This run uses the ASAP7 PDK with modified .lib files. The gates' delay, capacitance and power values were changed, so the results differ from those of the original ASAP7. The other PDK files (.lef, .gds, wire RC) are unchanged.

File: src/rtl/regfile_port_arbiter.sv
// +-----------------------------------------------------------------------------+
// | regfile_port_arbiter: round-robin core/debug arbiter and sequencer for the  |
// | shared register-file port. Optional: REGFILE_ARB_R0_PROTECT_EN.             |
// | Revision: 1.0                                                               |
// +-----------------------------------------------------------------------------+
`default_nettype none

module regfile_port_arbiter #(
  parameter int DATA_W = 16,
  parameter int ADDR_W = 4,
  parameter int RD_LAT = 1
) (
  input  logic              clk,
  input  logic              rst_n,
  input  logic              core_req,
  input  logic              core_we,
  input  logic [ADDR_W-1:0] core_addr,
  input  logic [DATA_W-1:0] core_wdata,
  output logic              core_gnt,
  input  logic              dbg_req,
  input  logic              dbg_we,
  input  logic [ADDR_W-1:0] dbg_addr,
  input  logic [DATA_W-1:0] dbg_wdata,
  output logic              dbg_gnt,
  output logic [DATA_W-1:0] rdata,
  output logic              rvalid,
  output logic [ADDR_W-1:0] rf_addr,
  output logic [DATA_W-1:0] rf_din,
  output logic              rf_wen,
  input  logic [DATA_W-1:0] rf_dout,
  output logic              busy
);

  typedef enum logic [1:0] {IDLE, ISSUE, WAIT, RESP} state_t;

  localparam logic       c_owner_core = 1'b0;
  localparam logic       c_owner_dbg  = 1'b1;
  localparam logic [3:0] c_rd_lat     = 4'(RD_LAT);
`ifdef REGFILE_ARB_R0_PROTECT_EN
  localparam logic       c_r0_protect = 1'b1;
`else
  localparam logic       c_r0_protect = 1'b0;
`endif

  state_t      r_state, w_state;
  logic        r_owner, w_owner;
  logic        r_last_owner, w_last_owner;
  logic        r_we, w_we;
  logic [3:0]  r_cnt, w_cnt;

  logic              w_core_gnt, w_dbg_gnt, w_rvalid, w_rf_wen, w_busy;
  logic [DATA_W-1:0] w_rdata, w_rf_din;
  logic [ADDR_W-1:0] w_rf_addr;
  logic              w_win_dbg, w_sel_we;
  logic [ADDR_W-1:0] w_sel_addr;
  logic [DATA_W-1:0] w_sel_wdata;

  // Debug wins when alone, or on a tie when core owned the port last.
  assign w_win_dbg   = dbg_req && (!core_req || (r_last_owner == c_owner_core));
  assign w_sel_we    = w_win_dbg ? dbg_we    : core_we;
  assign w_sel_addr  = w_win_dbg ? dbg_addr  : core_addr;
  assign w_sel_wdata = w_win_dbg ? dbg_wdata : core_wdata;

  // Outputs are registered, so each state's outputs are prepared on entry.
  always_comb begin
    w_state      = r_state;
    w_owner      = r_owner;
    w_last_owner = r_last_owner;
    w_we         = r_we;
    w_cnt        = r_cnt;
    w_core_gnt   = 1'b0;
    w_dbg_gnt    = 1'b0;
    w_rvalid     = 1'b0;
    w_rf_wen     = 1'b0;
    w_rdata      = rdata;
    w_rf_addr    = rf_addr;
    w_rf_din     = rf_din;
    case (r_state)
      IDLE: begin
        if (core_req || dbg_req) begin
          w_owner      = w_win_dbg;
          w_last_owner = w_win_dbg;
          w_we         = w_sel_we;
          w_rf_addr    = w_sel_addr;
          if (w_sel_we) begin
            w_rf_din = w_sel_wdata;
            w_rf_wen = !(c_r0_protect && (w_sel_addr == '0));
          end
          w_state = ISSUE;
        end
      end
      ISSUE: begin
        if (r_we) begin
          w_core_gnt = (r_owner == c_owner_core);
          w_dbg_gnt  = (r_owner == c_owner_dbg);
          w_state    = RESP;
        end else begin
          w_cnt   = c_rd_lat;
          w_state = WAIT;
        end
      end
      WAIT: begin
        w_cnt = r_cnt - 4'd1;
        if (r_cnt == 4'd1) begin
          w_rdata    = rf_dout;
          w_rvalid   = 1'b1;
          w_core_gnt = (r_owner == c_owner_core);
          w_dbg_gnt  = (r_owner == c_owner_dbg);
          w_state    = RESP;
        end
      end
      RESP: w_state = IDLE;
      default: w_state = IDLE;
    endcase
    w_busy = (w_state != IDLE);
  end

  always_ff @(posedge clk or negedge rst_n) begin
    if (!rst_n) begin
      r_state      <= IDLE;
      r_owner      <= c_owner_core;
      r_last_owner <= c_owner_dbg;
      r_we         <= 1'b0;
      r_cnt        <= 4'd0;
      core_gnt     <= 1'b0;
      dbg_gnt      <= 1'b0;
      rvalid       <= 1'b0;
      rf_wen       <= 1'b0;
      busy         <= 1'b0;
      rdata        <= '0;
      rf_addr      <= '0;
      rf_din       <= '0;
    end else begin
      r_state      <= w_state;
      r_owner      <= w_owner;
      r_last_owner <= w_last_owner;
      r_we         <= w_we;
      r_cnt        <= w_cnt;
      core_gnt     <= w_core_gnt;
      dbg_gnt      <= w_dbg_gnt;
      rvalid       <= w_rvalid;
      rf_wen       <= w_rf_wen;
      busy         <= w_busy;
      rdata        <= w_rdata;
      rf_addr      <= w_rf_addr;
      rf_din       <= w_rf_din;
    end
  end

endmodule

`default_nettype wire

File: config.mk
export PLATFORM = asap7
export DESIGN_NAME = regfile_port_arbiter
export DESIGN_NICKNAME = d
export VERILOG_FILES = /design/src/rtl/regfile_port_arbiter.sv
export SDC_FILE = /design/constraint.sdc
export NUM_CORES = 1
export LEC_CHECK = 0
export ABC_AREA = 1
export BUFFER_PORTS_ARGS = -buffer_cell BUFx2_ASAP7_75t_R
export CORE_AREA = 1.2 1.2 14.1 14.3
export CORNER = WC
export CTS_CLUSTER_DIAMETER = 40
export DETAILED_ROUTE_END_ITERATION = 12
export DIE_AREA = 0 0 15.3 15.5
export PLACE_DENSITY_LB_ADDON = 0.15
export SYNTH_ARGS = -nofsm -noshare
export SYNTH_HDL_FRONTEND = slang
export SYNTH_SLANG_ARGS = --single-unit
export WC_NLDM_LIB_FILES = /design/modified/asap7sc7p5t_AO_RVT_SS_nldm_211120.lib /design/modified/asap7sc7p5t_INVBUF_RVT_SS_nldm_220122.lib /design/modified/asap7sc7p5t_OA_RVT_SS_nldm_211120.lib /design/modified/asap7sc7p5t_SIMPLE_RVT_SS_nldm_211120.lib /design/modified/asap7sc7p5t_SEQ_RVT_SS_nldm_220123.lib
File: constraint.sdc
# times in ps, capacitances in fF
create_clock -name clk -period 450 [get_ports clk]
set_input_delay 45 -clock clk [delete_from_list [all_inputs] [get_ports clk]]
set_output_delay 45 -clock clk [all_outputs]
set_load 1 [all_outputs]
File: asap7_excerpts/config.mk
# From asap7/config.mk (excerpt)
# The design's config.mk overrides what is set with ?=.
export DONT_USE_CELLS          = *x1p*_ASAP7* *xp*_ASAP7*
export DONT_USE_CELLS          += SDF* ICG*
export MIN_ROUTING_LAYER       ?= M2
export MIN_CLK_ROUTING_LAYER   ?= M4
export MAX_ROUTING_LAYER       ?= M7
File: asap7_excerpts/tech.lef
# From asap7/lef/asap7_tech_1x_201209.lef (excerpt)
LAYER M1
  TYPE ROUTING ;
  DIRECTION VERTICAL ;
  PITCH 0.036 ;
  WIDTH 0.018 ;
END M1
LAYER M2
  TYPE ROUTING ;
  DIRECTION HORIZONTAL ;
  WIDTH 0.018 ;
  PITCH 0.045 0.036 ;
END M2
LAYER M3
  TYPE ROUTING ;
  DIRECTION VERTICAL ;
  PITCH 0.036 ;
  WIDTH 0.018 ;
END M3
LAYER M4
  TYPE ROUTING ;
  DIRECTION HORIZONTAL ;
  PITCH 0.048 ;
  WIDTH 0.024 ;
END M4
LAYER M5
  TYPE ROUTING ;
  DIRECTION VERTICAL ;
  PITCH 0.048 ;
  WIDTH 0.024 ;
END M5
LAYER M6
  TYPE ROUTING ;
  DIRECTION HORIZONTAL ;
  PITCH 0.064 ;
  WIDTH 0.032 ;
END M6
LAYER M7
  TYPE ROUTING ;
  DIRECTION VERTICAL ;
  PITCH 0.064 ;
  WIDTH 0.032 ;
  TYPE ROUTING ;
  DIRECTION VERTICAL ;
END M7
# From asap7/lef/asap7sc7p5t_28_R_1x_220121a.lef (excerpt)
SITE asap7sc7p5t
  CLASS CORE ;
  SIZE 0.054 BY 0.270 ;
END asap7sc7p5t
File: asap7_excerpts/setRC.tcl
# From asap7/setRC.tcl (excerpt)
# Resistance in kohm and capacitance in fF, per um of wire. Final timing uses extracted values instead.
set_layer_rc -layer M2 -resistance 4.62311E-02 -capacitance 1.84542E-01
set_layer_rc -layer M3 -resistance 3.63251E-02 -capacitance 1.53955E-01
set_layer_rc -layer M4 -resistance 2.03083E-02 -capacitance 1.89434E-01
set_layer_rc -layer M5 -resistance 1.93005E-02 -capacitance 1.71593E-01
set_layer_rc -layer M6 -resistance 1.18619E-02 -capacitance 1.76146E-01
set_layer_rc -layer M7 -resistance 1.25311E-02 -capacitance 1.47030E-01
set_wire_rc -signal -resistance 3.23151E-02 -capacitance 1.73323E-01
set_wire_rc -clock -resistance 5.13971E-02 -capacitance 1.44549E-01
File: asap7_excerpts/modified/cells.lib
/* modified .lib (not the original values) */
/* Excerpt of the modified library that the flow read. It holds, for a selection of cell families,
   the type with the most total area after synthesis of run 1. Some cells of the worst setup path
   after synthesis of run 1 are included. Delay tables are given for some arcs of that path, cut to
   the rows and columns near its slews and loads. Further tables are examples, with their first few
   index points only. All files have the units and conditions of the first. Other cells, attributes
   and tables are omitted. */
/* /design/modified/asap7sc7p5t_AO_RVT_SS_nldm_211120.lib (modified) */
library (asap7sc7p5t_AO_RVT_SS_nldm_211120) {
  delay_model : table_lookup;
  capacitive_load_unit (1,ff);
  leakage_power_unit : "1pW";
  time_unit : "1ps";
  voltage_unit : "1V";
  input_threshold_pct_fall : 50;
  input_threshold_pct_rise : 50;
  nom_voltage : 0.63;
  output_threshold_pct_fall : 50;
  output_threshold_pct_rise : 50;
  slew_lower_threshold_pct_fall : 10;
  slew_lower_threshold_pct_rise : 10;
  slew_upper_threshold_pct_fall : 90;
  slew_upper_threshold_pct_rise : 90;
  lu_table_template (delay_template_7x7_x1) {
    variable_1 : input_net_transition;
    variable_2 : total_output_net_capacitance;
  }
  cell (AO21x1_ASAP7_75t_R) {
    area : 0.08748;
    leakage_power () {
      value : 1276.46;
    }
    pin (Y) {
      direction : output;
      function : "(A1 * A2) + (B)";
      timing () {
        related_pin : "A1";
        timing_sense : positive_unate;
        timing_type : combinational;
        cell_rise (delay_template_7x7_x1) {
          index_1 ("5, 10");
          index_2 ("0.72, 1.44");
          values ( \
            "34.3426, 41.6504", \
            "36.1, 43.4122" \
          );
        }
      }
    }
    pin (A1) {
      direction : input;
      capacitance : 0.555666;
      rise_capacitance : 0.555666;
      fall_capacitance : 0.547625;
    }
    pin (A2) {
      direction : input;
      capacitance : 0.570512;
      rise_capacitance : 0.570255;
      fall_capacitance : 0.570512;
    }
    pin (B) {
      direction : input;
      capacitance : 0.571472;
      rise_capacitance : 0.567368;
      fall_capacitance : 0.571472;
    }
  }
}
/* /design/modified/asap7sc7p5t_INVBUF_RVT_SS_nldm_220122.lib (modified) */
library (asap7sc7p5t_INVBUF_RVT_SS_nldm_211120) {
  lu_table_template (delay_template_7x7_x1) {
    variable_1 : input_net_transition;
    variable_2 : total_output_net_capacitance;
  }
  power_lut_template (power_template_7x7_x1) {
    variable_1 : input_transition_time;
    variable_2 : total_output_net_capacitance;
  }
  cell (BUFx2_ASAP7_75t_R) {
    area : 0.0729;
    leakage_power () {
      value : 1452.14;
    }
    pin (Y) {
      direction : output;
      function : "A";
    }
    pin (A) {
      direction : input;
      capacitance : 0.48624;
      rise_capacitance : 0.48624;
      fall_capacitance : 0.48612;
    }
  }
  cell (BUFx3_ASAP7_75t_R) {
    area : 0.08748;
    pin (Y) {
      direction : output;
      function : "A";
      timing () {
        related_pin : "A";
        timing_sense : positive_unate;
        timing_type : combinational;
        cell_rise (delay_template_7x7_x1) {
          index_1 ("40, 80, 160");
          index_2 ("2.88, 5.76, 11.52");
          values ( \
            "42.5169, 50.048, 64.3308", \
            "53.656, 61.3861, 75.778", \
            "69.333, 77.3143, 91.6445" \
          );
        }
      }
    }
    pin (A) {
      direction : input;
      capacitance : 0.564199;
      rise_capacitance : 0.56415;
      fall_capacitance : 0.564199;
    }
  }
  cell (INVx1_ASAP7_75t_R) {
    area : 0.04374;
    leakage_power () {
      value : 367.722;
    }
    pin (Y) {
      direction : output;
      function : "!A";
      internal_power () {
        related_pin : "A";
        rise_power (power_template_7x7_x1) {
          index_1 ("5, 10, 20");
          index_2 ("0.72, 1.44");
          values ( \
            "0.0939608, 0.0954113", \
            "0.0912748, 0.0933424", \
            "0.0881972, 0.0896266" \
          );
        }
      }
    }
    pin (A) {
      direction : input;
      capacitance : 0.625067;
      rise_capacitance : 0.625067;
      fall_capacitance : 0.624361;
    }
  }
  cell (INVx2_ASAP7_75t_R) {
    area : 0.05832;
    pin (Y) {
      direction : output;
      function : "!A";
      timing () {
        related_pin : "A";
        timing_sense : negative_unate;
        timing_type : combinational;
        cell_fall (delay_template_7x7_x1) {
          index_1 ("20, 40, 80");
          index_2 ("2.88, 5.76, 11.52");
          values ( \
            "18.1396, 25.7161, 40.7511", \
            "24.6592, 34.0309, 49.1714", \
            "33.7294, 46.771, 65.7094" \
          );
        }
      }
    }
    pin (A) {
      direction : input;
      capacitance : 1.19811;
      rise_capacitance : 1.19811;
      fall_capacitance : 1.19626;
    }
  }
}
/* /design/modified/asap7sc7p5t_OA_RVT_SS_nldm_211120.lib (modified) */
library (asap7sc7p5t_OA_RVT_SS_nldm_211120) {
  lu_table_template (delay_template_7x7_x1) {
    variable_1 : input_net_transition;
    variable_2 : total_output_net_capacitance;
  }
  power_lut_template (power_template_7x7_x1) {
    variable_1 : input_transition_time;
    variable_2 : total_output_net_capacitance;
  }
  cell (OAI21x1_ASAP7_75t_R) {
    area : 0.11664;
    leakage_power () {
      value : 1641.92;
    }
    pin (Y) {
      direction : output;
      function : "(!A1 * !A2) + (!B)";
      timing () {
        related_pin : "A2";
        timing_sense : negative_unate;
        timing_type : combinational;
        cell_fall (delay_template_7x7_x1) {
          index_1 ("20, 40, 80");
          index_2 ("0.72, 1.44, 2.88");
          values ( \
            "12.6824, 15.5125, 20.8523", \
            "16.0527, 19.3197, 25.3192", \
            "20.9392, 25.1942, 32.4322" \
          );
        }
      }
      internal_power () {
        related_pin : "B";
        when : "(!A1 * A2)";
        rise_power (power_template_7x7_x1) {
          index_1 ("5, 10, 20");
          index_2 ("0.72, 1.44, 2.88");
          values ( \
            "0.1666, 0.168685, 0.170514", \
            "0.163639, 0.165719, 0.168668", \
            "0.159645, 0.162447, 0.164413" \
          );
        }
      }
    }
    pin (A1) {
      direction : input;
      capacitance : 0.976828;
      rise_capacitance : 0.976828;
      fall_capacitance : 0.967556;
    }
    pin (A2) {
      direction : input;
      capacitance : 0.830649;
      rise_capacitance : 0.830649;
      fall_capacitance : 0.828874;
    }
    pin (B) {
      direction : input;
      capacitance : 1.10918;
      rise_capacitance : 1.10831;
      fall_capacitance : 1.10918;
    }
  }
}
/* /design/modified/asap7sc7p5t_SIMPLE_RVT_SS_nldm_211120.lib (modified) */
library (asap7sc7p5t_SIMPLE_RVT_SS_nldm_211120) {
  lu_table_template (delay_template_7x7_x1) {
    variable_1 : input_net_transition;
    variable_2 : total_output_net_capacitance;
  }
  cell (NAND2x1_ASAP7_75t_R) {
    area : 0.08748;
    leakage_power () {
      value : 499.751;
    }
    pin (Y) {
      direction : output;
      function : "(!A) + (!B)";
      timing () {
        related_pin : "B";
        timing_sense : negative_unate;
        timing_type : combinational;
        cell_rise (delay_template_7x7_x1) {
          index_1 ("10, 20, 40");
          index_2 ("1.44, 2.88, 5.76");
          values ( \
            "20.2372, 30.3483, 50.2304", \
            "23.8821, 34.0976, 54.0965", \
            "31.4448, 41.9681, 61.8763" \
          );
        }
      }
    }
    pin (A) {
      direction : input;
      capacitance : 0.721421;
      rise_capacitance : 0.721421;
      fall_capacitance : 0.696088;
    }
    pin (B) {
      direction : input;
      capacitance : 0.721066;
      rise_capacitance : 0.720995;
      fall_capacitance : 0.721066;
    }
  }
  cell (NOR2x1_ASAP7_75t_R) {
    area : 0.08748;
    leakage_power () {
      value : 1271.38;
    }
    pin (Y) {
      direction : output;
      function : "(!A * !B)";
      timing () {
        related_pin : "A";
        timing_sense : negative_unate;
        timing_type : combinational;
        cell_rise (delay_template_7x7_x1) {
          index_1 ("5, 10, 20");
          index_2 ("0.72, 1.44, 2.88");
          values ( \
            "21.1959, 28.2641, 42.2461", \
            "23.6767, 30.7973, 44.8368", \
            "27.9713, 35.1451, 49.27" \
          );
        }
      }
    }
    pin (A) {
      direction : input;
      capacitance : 1.03423;
      rise_capacitance : 1.0044;
      fall_capacitance : 1.03423;
    }
    pin (B) {
      direction : input;
      capacitance : 1.05122;
      rise_capacitance : 1.05122;
      fall_capacitance : 1.04932;
    }
  }
  cell (OR2x2_ASAP7_75t_R) {
    area : 0.08748;
    leakage_power () {
      value : 1574.88;
    }
    pin (Y) {
      direction : output;
      function : "(A) + (B)";
      timing () {
        related_pin : "A";
        timing_sense : positive_unate;
        timing_type : combinational;
        cell_rise (delay_template_7x7_x1) {
          index_1 ("5, 10");
          index_2 ("1.44, 2.88, 5.76");
          values ( \
            "25.7096, 30.9391, 40.4042", \
            "27.5655, 32.7901, 42.2849" \
          );
        }
      }
    }
    pin (A) {
      direction : input;
      capacitance : 0.449382;
      rise_capacitance : 0.441411;
      fall_capacitance : 0.449382;
    }
    pin (B) {
      direction : input;
      capacitance : 0.46248;
      rise_capacitance : 0.46248;
      fall_capacitance : 0.461524;
    }
  }
  cell (TIEHIx1_ASAP7_75t_R) {
    area : 0.04374;
    leakage_power () {
      value : 1.13981;
    }
    pin (H) {
      direction : output;
      function : "1";
    }
  }
  cell (XOR2x2_ASAP7_75t_R) {
    area : 0.16038;
    leakage_power () {
      value : 3489.02;
    }
    pin (Y) {
      direction : output;
      function : "(A * !B) + (!A * B)";
      timing () {
        related_pin : "A";
        timing_sense : positive_unate;
        timing_type : combinational;
        when : "!B";
        cell_rise (delay_template_7x7_x1) {
          index_1 ("5, 10, 20");
          index_2 ("1.44, 2.88, 5.76");
          values ( \
            "35.9602, 42.6069, 54.0591", \
            "37.5459, 44.1783, 55.6224", \
            "40.2773, 46.9096, 58.3353" \
          );
        }
      }
    }
    pin (A) {
      direction : input;
      capacitance : 0.821837;
      rise_capacitance : 0.760002;
      fall_capacitance : 0.821837;
    }
    pin (B) {
      direction : input;
      capacitance : 0.874121;
      rise_capacitance : 0.874121;
      fall_capacitance : 0.866357;
    }
  }
}
/* /design/modified/asap7sc7p5t_SEQ_RVT_SS_nldm_220123.lib (modified) */
library (asap7sc7p5t_SEQ_RVT_SS_nldm_220123) {
  lu_table_template (delay_template_7x7) {
    variable_1 : input_net_transition;
    variable_2 : total_output_net_capacitance;
  }
  power_lut_template (passive_power_template_7x1) {
    variable_1 : input_transition_time;
  }
  cell (DFFASRHQNx1_ASAP7_75t_R) {
    area : 0.37908;
    leakage_power () {
      value : 2763.03;
    }
    pin (QN) {
      direction : output;
      function : "IQN";
      timing () {
        related_pin : "CLK";
        timing_sense : non_unate;
        timing_type : rising_edge;
        cell_fall (delay_template_7x7) {
          index_1 ("5, 10");
          index_2 ("2.88, 5.76, 11.52");
          values ( \
            "135.062, 161.777, 204.243", \
            "137.475, 164.172, 206.684" \
          );
        }
      }
    }
    pin (CLK) {
      direction : input;
      capacitance : 0.325487;
      rise_capacitance : 0.325487;
      fall_capacitance : 0.325047;
      internal_power () {
        when : "(!D * !RESETN * !SETN * !QN)";
        rise_power (passive_power_template_7x1) {
          index_1 ("5, 10, 20");
          values ( \
            "0.218636, 0.217017, 0.214452" \
          );
        }
      }
    }
    pin (D) {
      direction : input;
      capacitance : 0.395858;
      rise_capacitance : 0.395858;
      fall_capacitance : 0.39127;
    }
    pin (RESETN) {
      direction : input;
      capacitance : 0.528019;
      rise_capacitance : 0.528019;
      fall_capacitance : 0.525799;
    }
    pin (SETN) {
      direction : input;
      capacitance : 0.769807;
      rise_capacitance : 0.769807;
      fall_capacitance : 0.769425;
    }
    ff (IQN,IQNN) {
      clear : "!SETN";
      clocked_on : "CLK";
      next_state : "!D";
      preset : "!RESETN";
    }
  }
}
The following results are with the modified .lib, not the original.
---- After elaboration in Yosys (flattened, before gate mapping) ----
Cells that the tools add are included.
cells by class
  reduce and logical (&&, ||, !) cells .... 11
  eq/ne operators ......................... 5
  $add $sub $neg .......................... 1
  muxes and demuxes ....................... 20
  bitwise logic cells ..................... 2
operator list
  operator               count
  $mux W16               1
  $mux W1                11
  $mux W4                2
  $pmux W2 S4            1
  $pmux W4 S2            1
  $reduce_and A2 Y1      3
  $eq A2 B2 Y1 const B   2
  $eq A4 B1 Y1 const B   1
  $mux W2                2
  $pmux W1 S2            2
  $reduce_bool A2 Y1     2
  $sub A4 B1 Y4 const B  1
  $reduce_and A3 Y1      1
  $eq A2 B1 Y1 const B   1
  $logic_not A2 Y1       1
  $logic_or A1 B1 Y1     2
  $ne A2 B2 Y1 const B   1
  $not A1 Y1             2
  $logic_and A1 B1 Y1    1
  $logic_not A1 Y1       1
storage, ports and cells
  register bits after elaboration ......... 50
  output and inout port bits .............. 41
  bits of input ports ..................... 62

---- Logic depth before layout (Yosys ltp) ----
Gate-level depths: netlist of run 1.
  depth in word-level cells ............... 7
  gate-level depth with buffers ........... 8
  gate-level depth less buffers ........... 7

---- Worst setup path after synthesis of run 1 ----
No wires, ideal clock.
  path type ............................... reg2reg
  from .................................... reg r_state[0]
  to ...................................... reg rf_din[10]
  setup slack ............................. -2.5 ps
  data arrival time ....................... 404.6 ps
  clock period less this slack ............ 452.5 ps
  cell stages (with the launch flop) ...... 9
  library setup time ...................... 47.8 ps
  required time ........................... 402.2 ps
  cells stage by stage .................... DFFASRHQNx1 -> NAND2x1 -> INVx1 -> NAND2x1 -> INVx2 -> NAND2x1 -> BUFx3 -> OAI21x1 -> OAI21x1
on the way
  word-level cells in the longest chain between the ends .. 2
ends and longest elaborated chain
  element                      line  source
  start, declared              45    state_t r_state, w_state;
  start signal, assigned       134   r_state <= w_state;
  $logic_not A2 Y1             78    case (r_state)
  $reduce_and A3 Y1 (no line)  -
  end signal, assigned         146   rf_din <= w_rf_din;
  end, declared                28    output logic [DATA_W-1:0] rf_din,
Every way passes these cells.
A chain may end at the register's enable or synchronous reset.

---- Worst setup path after layout of run 1 ----
  from .................................... reg r_state[0]
  to ...................................... reg rvalid
on the way
  word-level cells in the longest chain between the ends .. 2
ends and longest elaborated chain
  element               line  source
  $eq A2 B2 Y1          78
  $mux W1               78
  net w_rvalid          51    logic w_core_gnt, w_dbg_gnt, w_rvalid, w_rf_wen, w_busy;
  end signal, assigned  141   rvalid <= w_rvalid;
  end, declared         26    output logic rvalid,
The timed path passes the listed nets, and every way through them passes these cells.

---- Use of the excerpt's cells after synthesis of run 1 ----
cells by type
  library cell     count  area (sq um)
  DFFASRHQNx1      50     18.954
  OAI21x1          76     8.865
  INVx1            94     4.112
  NAND2x1          35     3.062
  BUFx2            7      0.510
  BUFx3            5      0.437
  NOR2x1           5      0.437
  XOR2x2           2      0.321
  INVx2            3      0.175
  OR2x2            2      0.175
  AO21x1           1      0.087
  TIEHIx1          1      0.044
  other types (8)  31     3.616
  all cells        312    40.795

---- Slew, load and delay along the worst setup path after synthesis of run 1 ----
No wires, ideal clock.
launch
  path type ............................... reg2reg
  launch clock arrival .................... 0.0 ps
arcs
  library cell  pins       transitions   input transition (ps)  load (fF)  arc delay (ps)
  DFFASRHQNx1   CLK to QN  rise to fall  0.0                    2.98       133.6
  NAND2x1       A to Y     fall to rise  79.4                   0.63       37.9
  INVx1         A to Y     rise to fall  39.6                   0.72       19.3
  NAND2x1       B to Y     fall to rise  19.4                   1.92       27.0
  INVx2         A to Y     rise to fall  40.8                   4.15       29.0
  NAND2x1       B to Y     fall to rise  31.3                   5.55       57.0
  BUFx3         A to Y     rise to rise  95.7                   8.31       70.9
  OAI21x1       A2 to Y    rise to fall  53.1                   1.11       19.6
  OAI21x1       B to Y     fall to rise  22.0                   0.40       10.3
end of the path
  data arrival time ....................... 404.6 ps
  required time ........................... 402.2 ps
  setup slack ............................. -2.5 ps

The following results are with the modified .lib, not the original.
==> reports/summary.txt, run 1 <==
DRT iter0 DRCs = 38
CTS Buf Count = 5
Area added between synthesis and finish = 46.6%
Initial Util = 25.0%
CTS Buffer Depth = 2
Wire length on M2 = 384 um
1st-pass router iterations = 3
Post-synth ARST share = 100%
Data arrival time of the worst path = 503 ps
Leakage power total = 402 nW
Delay-heaviest family, CP = simple AND/OR/NAND/NOR gates
R2r worst-path depth = 6
Most frequent cell after synthesis = INVx1
Switching share of power = 40.9%
Setup tns final = 0 ps
Clock Power Share = 8.7%
Critical-path maximum fanout = 19
Die Area = 237 sq um
Hold EP = rf_addr[0]$_DFFE_PN0P_
Setup Viol. Count Final = 0
IO Port Bufs = 102
Worst slew pin tran = 164 ps
Run status = completed
Ratio of cells with drive above 1 in the final layout = 41.6%
Worst Hold Class = in -> reg
Slowest CP cell = DFFASRHQNx1
Reg2reg start = r_state[0]$_DFF_PN0_
Commonest cells post-synth = 94 x INVx1, 76 x OAI21x1, 50 x DFFASRHQNx1
Synth Cell Area = 40.8 sq um
Hpwl dp = 719 um
Drc violations = 0
Final net count = 610
Wire length per cell = 1.48 um
Cells after Synth = 312
M4 WL = 118 um
Worst Min Path Start = dbg_addr[0]
Final hold viol count = 0
RSZ-0062 raised after global routing = no
M3 WL post-DR = 413 um
Syn_area_per_cell = 0.131 sq um
Cts repair resizes = 0
Cell taking the most area after synthesis = DFFASRHQNx1
GR Util All Layers = 5.05%
Crit path kind = reg -> reg
Peak supply drop = 0.00228 V
Worst path max stage delay = 154 ps
Critical path required time = 535 ps
Synth warn = 1
Min Tclk post-route = 418 ps
CP most frequent cell = NAND2x2
CTS Hold Buffers Added = 80
Max_cap viols = 0
Register area share after synthesis = 46.5%
Total gr overflow = 0
Sequential share of power = 37.0%
R2R Path End = rvalid$_DFF_PN0_
Clk_skew = 5.72 ps
Bufs and invs on worst path = 3
CP Launch Type = flop
Int Pwr = 307 uW
Critical Path Stages = 6
Via Count = 3288
I/O Pins = 103
Core outline area = 163 sq um
R2R Setup Slk = 32 ps
Final Power = 519 uW
Routability cong. = 0.530
CTS tree = built
Logic pwr share = 54.2%
Clk sink count = 50
Yosys reg bits = 50
Drt via density = 5.12
Worst skew pair latency = 93 ps
Routed Antenna Nets = 0
Rel. slew slack = 48.9%
Final period util = 92.9%
Switching power = 212 uW
Setup crit end kind = flop
Largest net degree at the start of global routing = 33
H-tree depth = 2
Die width = 15.3 um
P per Cell Area = 8680 mW/mm^2
Die Ht = 15.5 um
CP cell instances = NAND2x2 -> INVx2 -> NAND2x2 -> INVx3 -> NAND2x2 -> INVx1
First-pass GRT wire length = 1.54 mm
Post-synth top area share = 46.5%
Site row count = 47
Root Buffer = BUFx4
Yosys cell types = 20
Fmax = 2.39 GHz
Top cells by area, synth = DFFASRHQNx1 46%, OAI21x1 22%, INVx1 10%
Number of global-route vias before repair = 3208
Final max-slew violation count = 0
ANT cells = 0
Main synth FF type = DFFASRHQNx1
Clock Pin Slew Worst Setup and Hold Paths = 40 ps
Post-CTS setup buffers = 0
Hold path depth = 4
Final WL = 953 um
==> metal layers <==
metal  global-route usage [%]  part of all wire [%]  vias to the layer above
M7                          0                     0                        -
M6                          0                     0                        0
M5                       1.48                   3.8                        0
M4                       3.11                    12                       43
M3                       9.09                    43                      168
M2                       11.2                    40                     1723
M1                          -                     -                     1354
==> layout by cell type, fill, tap and decap left out, drive strengths merged <==
| cell | n |
|---|---|
| AO21 | 1 |
| BUF | 200 |
| DFFASRHQN | 50 |
| INV | 98 |
| NAND2 | 38 |
| NAND3 | 1 |
| NOR2 | 5 |
| OA21 | 16 |
| OA211 | 1 |
| OAI21 | 76 |
| OAI22 | 6 |
| OR2 | 2 |
| OR3 | 2 |
| TIEHI | 50 |
| XOR2 | 2 |
==> cell families (layout without fill, tap and decap cells) <==
logic type             Yosys count  in the layout  share of synthesized area (%)
flip-flops                      50             50                           46.5
AO/OA/AOI/OAI                  100            100                           28.4
AND/OR/NAND/NOR                 48             48                           10.9
buffers and inverters          111            298                           13.4
XOR/XNOR                         2              2                          0.786
other                            1             50                          0.107
==> worst max-delay path by stage <==
stage                         start                endpoint
2_1_floorplan  r_state[0]$_DFF_PN0_  rf_din[10]$_DFFE_PN0P_
3_3_place_gp   r_state[0]$_DFF_PN0_        rvalid$_DFF_PN0_
3_5_place_dp   r_state[0]$_DFF_PN0_        rvalid$_DFF_PN0_
4_1_cts        r_state[0]$_DFF_PN0_        rvalid$_DFF_PN0_
5_1_grt        r_state[0]$_DFF_PN0_        rvalid$_DFF_PN0_
6_report       r_state[0]$_DFF_PN0_        rvalid$_DFF_PN0_
==> flip-flops by register name (all words and copies together), names as in the netlist, 2 cells and up <==
register and cells:
r_cnt 4, r_state 2, rdata 16, rf_addr 4
rf_din 16
==> tightest hold or removal path: stages <==
cell	delay, ps
BUFx2	27
NOR2x1	26
OAI22x1	12
BUFx2	30
==> power by group through the flow <==
stage / clock network, mW / logic (mW) / registers (mW)
global placement: 0 / 0.267 / 0.196
detailed placement: 0 / 0.269 / 0.196
finish: 0.0454 / 0.282 / 0.192
floorplan: 0 / 0.192 / 0.193
CTS: 0.0475 / 0.287 / 0.193
global route: 0.0506 / 0.304 / 0.195
==> through the flow <==
stage / utilization [%] / area [sq um] / hold slack (ps) / cells / setup slack, ps
after global placement: 32.7 / 53.3 / 73.8 / 555 / 37.3
after global routing: 36.7 / 59.8 / 5.27 / 642 / 11.8
after floorplan: - / 43.0 / -10.7 / 361 / 1.58
after detailed placement: 32.7 / 53.3 / 74.1 / 555 / 37.1
after CTS: 36.7 / 59.8 / 8.30 / 642 / 33.7
final: 36.7 / 59.8 / 12.7 / 642 / 32.0
==> final cells by class <==
cell class                      count  area (sq um)
Inverter                           98          4.36
Timing Repair Buffer              193          14.6
Fill cell                         864           103
Clock buffer                        7         0.656
Tap cell                           94          2.74
Sequential cell                    50          19.0
Tie cell                           50          2.19
Multi-Input combinational cell    150          16.3
No activity file was read; power rests on OpenSTA's default activity.
==> run 2, diff against run 1 <==
Settings changed: CORE_AREA 1.2 1.2 14.1 14.3 to 1.2 1.2 13 15.5, DIE_AREA 0 0 15.3 15.5 to 0 0 14.2 16.7.
The following results are with the modified .lib, not the original.
==> reports/summary.txt, run 2 (synthesis gave the netlist of run 1 again) <==
Largest regs = rdata x16, rf_din x16
CTS tree = built
Hpwl dp = 715 um (-0.43%)
Leakage power total = 400 nW (-0.54%)
Clock Power Share = 8.6% (about the same)
Multi-input logic area = 16.3 sq um (unchanged)
P per Cell Area = 8650 mW/mm^2 (-0.42%)
Fin cells = 652 (+1.6%)
FF+latch area = 19.0 sq um (unchanged)
Final hold viol count = 0 (unchanged)
Delay-heaviest family, CP = flip-flops
Peak supply drop = 0.00188 V (-17%)
Die width = 14.2 um (-7.2%)
Int Pwr = 306 uW (-0.26%)
Drt via density = 5.01 (-2.2%)
GR Util All Layers = 4.98% (-0.064 points)
CP Launch Type = flop
Root Buffer = BUFx4
Clock Pin Slew Worst Setup and Hold Paths = 42 ps (+2 ps)
Final WS setup = 24.5 ps (-7.50 ps)
Ratio of cells with drive above 1 in the final layout = 41.6% (unchanged)
CTS Buf Count = 5 (unchanged)
Most frequent cells in the layout = 181 x BUFx2, 94 x INVx1, 76 x OAI21x1
Critical-path maximum fanout = 16 (-3)
Die Area = 237 sq um (about the same)
Site row count = 52 (+11%)
Worst slew pin tran = 165 ps (+1.64 ps)
Worst path max stage delay = 155 ps (about the same)
H-tree depth = 2 (unchanged)
Data arrival time of the worst path = 481 ps (-22 ps)
Die Ht = 16.7 um (+7.7%)
Drc violations = 0 (unchanged)
Clk sink count = 50 (unchanged)
Final Power = 519 uW (-0.11%)
Min Tclk post-route = 425 ps (+7.50 ps)
Run status = completed
Rel. slew slack = 48.4% (-0.51 points)
RSZ-0062 raised after global routing = no
Logic pwr share = 54.3% (about the same)
ANT cells = 0 (unchanged)
Post-layout util = 36.5% (-0.20 points)
1st-pass router iterations = 4 (+1)
Setup Viol. Count Final = 0 (unchanged)
DP Area = 53.5 sq um (+0.22%)
Final period util = 94.6% (+1.7 points)
First-pass GRT wire length = 1.54 mm (-0.39%)
DRT iter0 DRCs = 43 (+13%)
Worst Hold Class = in -> async
Crit path kind = reg -> reg
Clk_skew = 6.77 ps (+1.05 ps)
IO Port Bufs = 102 (unchanged)
Initial Util = 24.8% (-0.22 points)
I/O Pins = 103 (unchanged)
Routability cong. = 0.512 (-3.4%)
Via Count = 3266 (-0.67%)
Placed Cells = 565 (+1.8%)
Setup tns final = 0 ps (unchanged)
Critical path required time = 506 ps (-29 ps)
Setup crit end kind = flop
Area added between synthesis and finish = 47.1%
Routed Antenna Nets = 0 (unchanged)
Post-route cell area = 60.0 sq um (+0.32%)
Worst skew pair latency = 93 ps (about the same)
Number of global-route vias before repair = 3334 (+3.9%)
Wire length per cell = 1.42 um (-4.6%)
Largest net degree at the start of global routing = 35 (+6.1%)
Core outline area = 165 sq um (+0.88%)
Max_cap viols = 0 (unchanged)
CTS Buffer Depth = 2 (unchanged)
Worst hold margin = 0.595 ps (-12.1 ps)
Slowest CP cell = DFFASRHQNx1
Fillers = 890 (+3.0%)
Final net count = 610 (unchanged)
Switching share of power = 40.9% (+0.089 points)
Pre-CTS WS = 16.2 ps (-20.9 ps)
Bufs and invs on worst path = 2 (-1)
Sequential share of power = 37.1% (about the same)
Final WL = 923 um (-3.1%)
CP cell instances = NAND2x2 -> INVx2 -> NAND2x2 -> BUFx4f -> OAI21x1 -> OAI21x1
Switching power = 212 uW (+0.11%)
Commonest non-fill, non-tap cell in the layout = BUFx2
Total gr overflow = 0 (unchanged)
Fmax = 2.35 GHz (-1.8%)
Final max-slew violation count = 0 (unchanged)
[run 2: cell count changes in the layout (fill, tap and decap cells not counted)]
cell    previous run  this run
BUFx3              5         9
BUFx2            184       181
BUFx6f             6         3
INVx3              1         3
BUFx4f             0         1
INVx2              3         2
[run 2: worst reg2reg max path, stage delays in order, from the launching register on]
cell	delay, ps
DFFASRHQNx1	155
NAND2x2	59
INVx2	30
NAND2x2	33
BUFx4f	68
OAI21x1	31
OAI21x1	12
[run 2: final cells by class]
type	instances	area share, %
timing repair buffer	193	24.1
clock buffer	6	0.972
multi-input combinational	150	27.2
clock inverter	1	0.121
tie	50	3.64
inverter	98	7.29
sequential	50	31.6
tap	104	5.05
[run 2: final timing paths]
path / to / cells past startpoint / slack, ps / startpoint
worst max-delay path: rdata[0]$_DFFE_PN0P_ / 6 / 25 / r_state[0]$_DFF_PN0_
worst min-delay path: rf_wen$_DFF_PN0_ / 3 / 0.6 / rst_n
worst max register to register: rdata[0]$_DFFE_PN0P_ / 6 / 25 / r_state[0]$_DFF_PN0_
worst min register to register: r_cnt[2]$_DFFE_PN0P_ / 1 / 100 / r_cnt[2]$_DFFE_PN0P_
max in group asynchronous: r_last_owner$_DFFE_PN1P_ / 3 / 356 / rst_n
min in group clk: rf_addr[0]$_DFFE_PN0P_ / 4 / 10 / dbg_addr[0]
[run 2: power groups by stage]
stage / Clock (mW) / Combinational, mW / Sequential (mW)
floorplan: 0 / 0.192 / 0.193
global placement: 0 / 0.264 / 0.196
detailed placement: 0 / 0.266 / 0.196
CTS: 0.0479 / 0.285 / 0.193
global route: 0.0503 / 0.305 / 0.195
finish: 0.0448 / 0.282 / 0.192
[run 2: metal layers]
| metal | part of all wire (%) | global-route usage [%] | wire length [um] | vias up |
|---|---|---|---|---|
| M1 | - | - | - | 1354 |
| M2 | 37 | 9.94 | 340 | 1725 |
| M3 | 47 | 10.0 | 434 | 146 |
| M4 | 12 | 2.99 | 113 | 41 |
| M5 | 3.8 | 1.44 | 35 | 0 |
| M6 | 0 | 0 | 0 | 0 |
| M7 | 0 | 0 | 0 | - |
[run 2: timing repair]
item                                    CTS  global route
resized for setup                         0             2
endpoints found under the setup margin    0            23
hold buffers                             78             0
setup buffers                             0             2
endpoints found under the hold margin    53             0
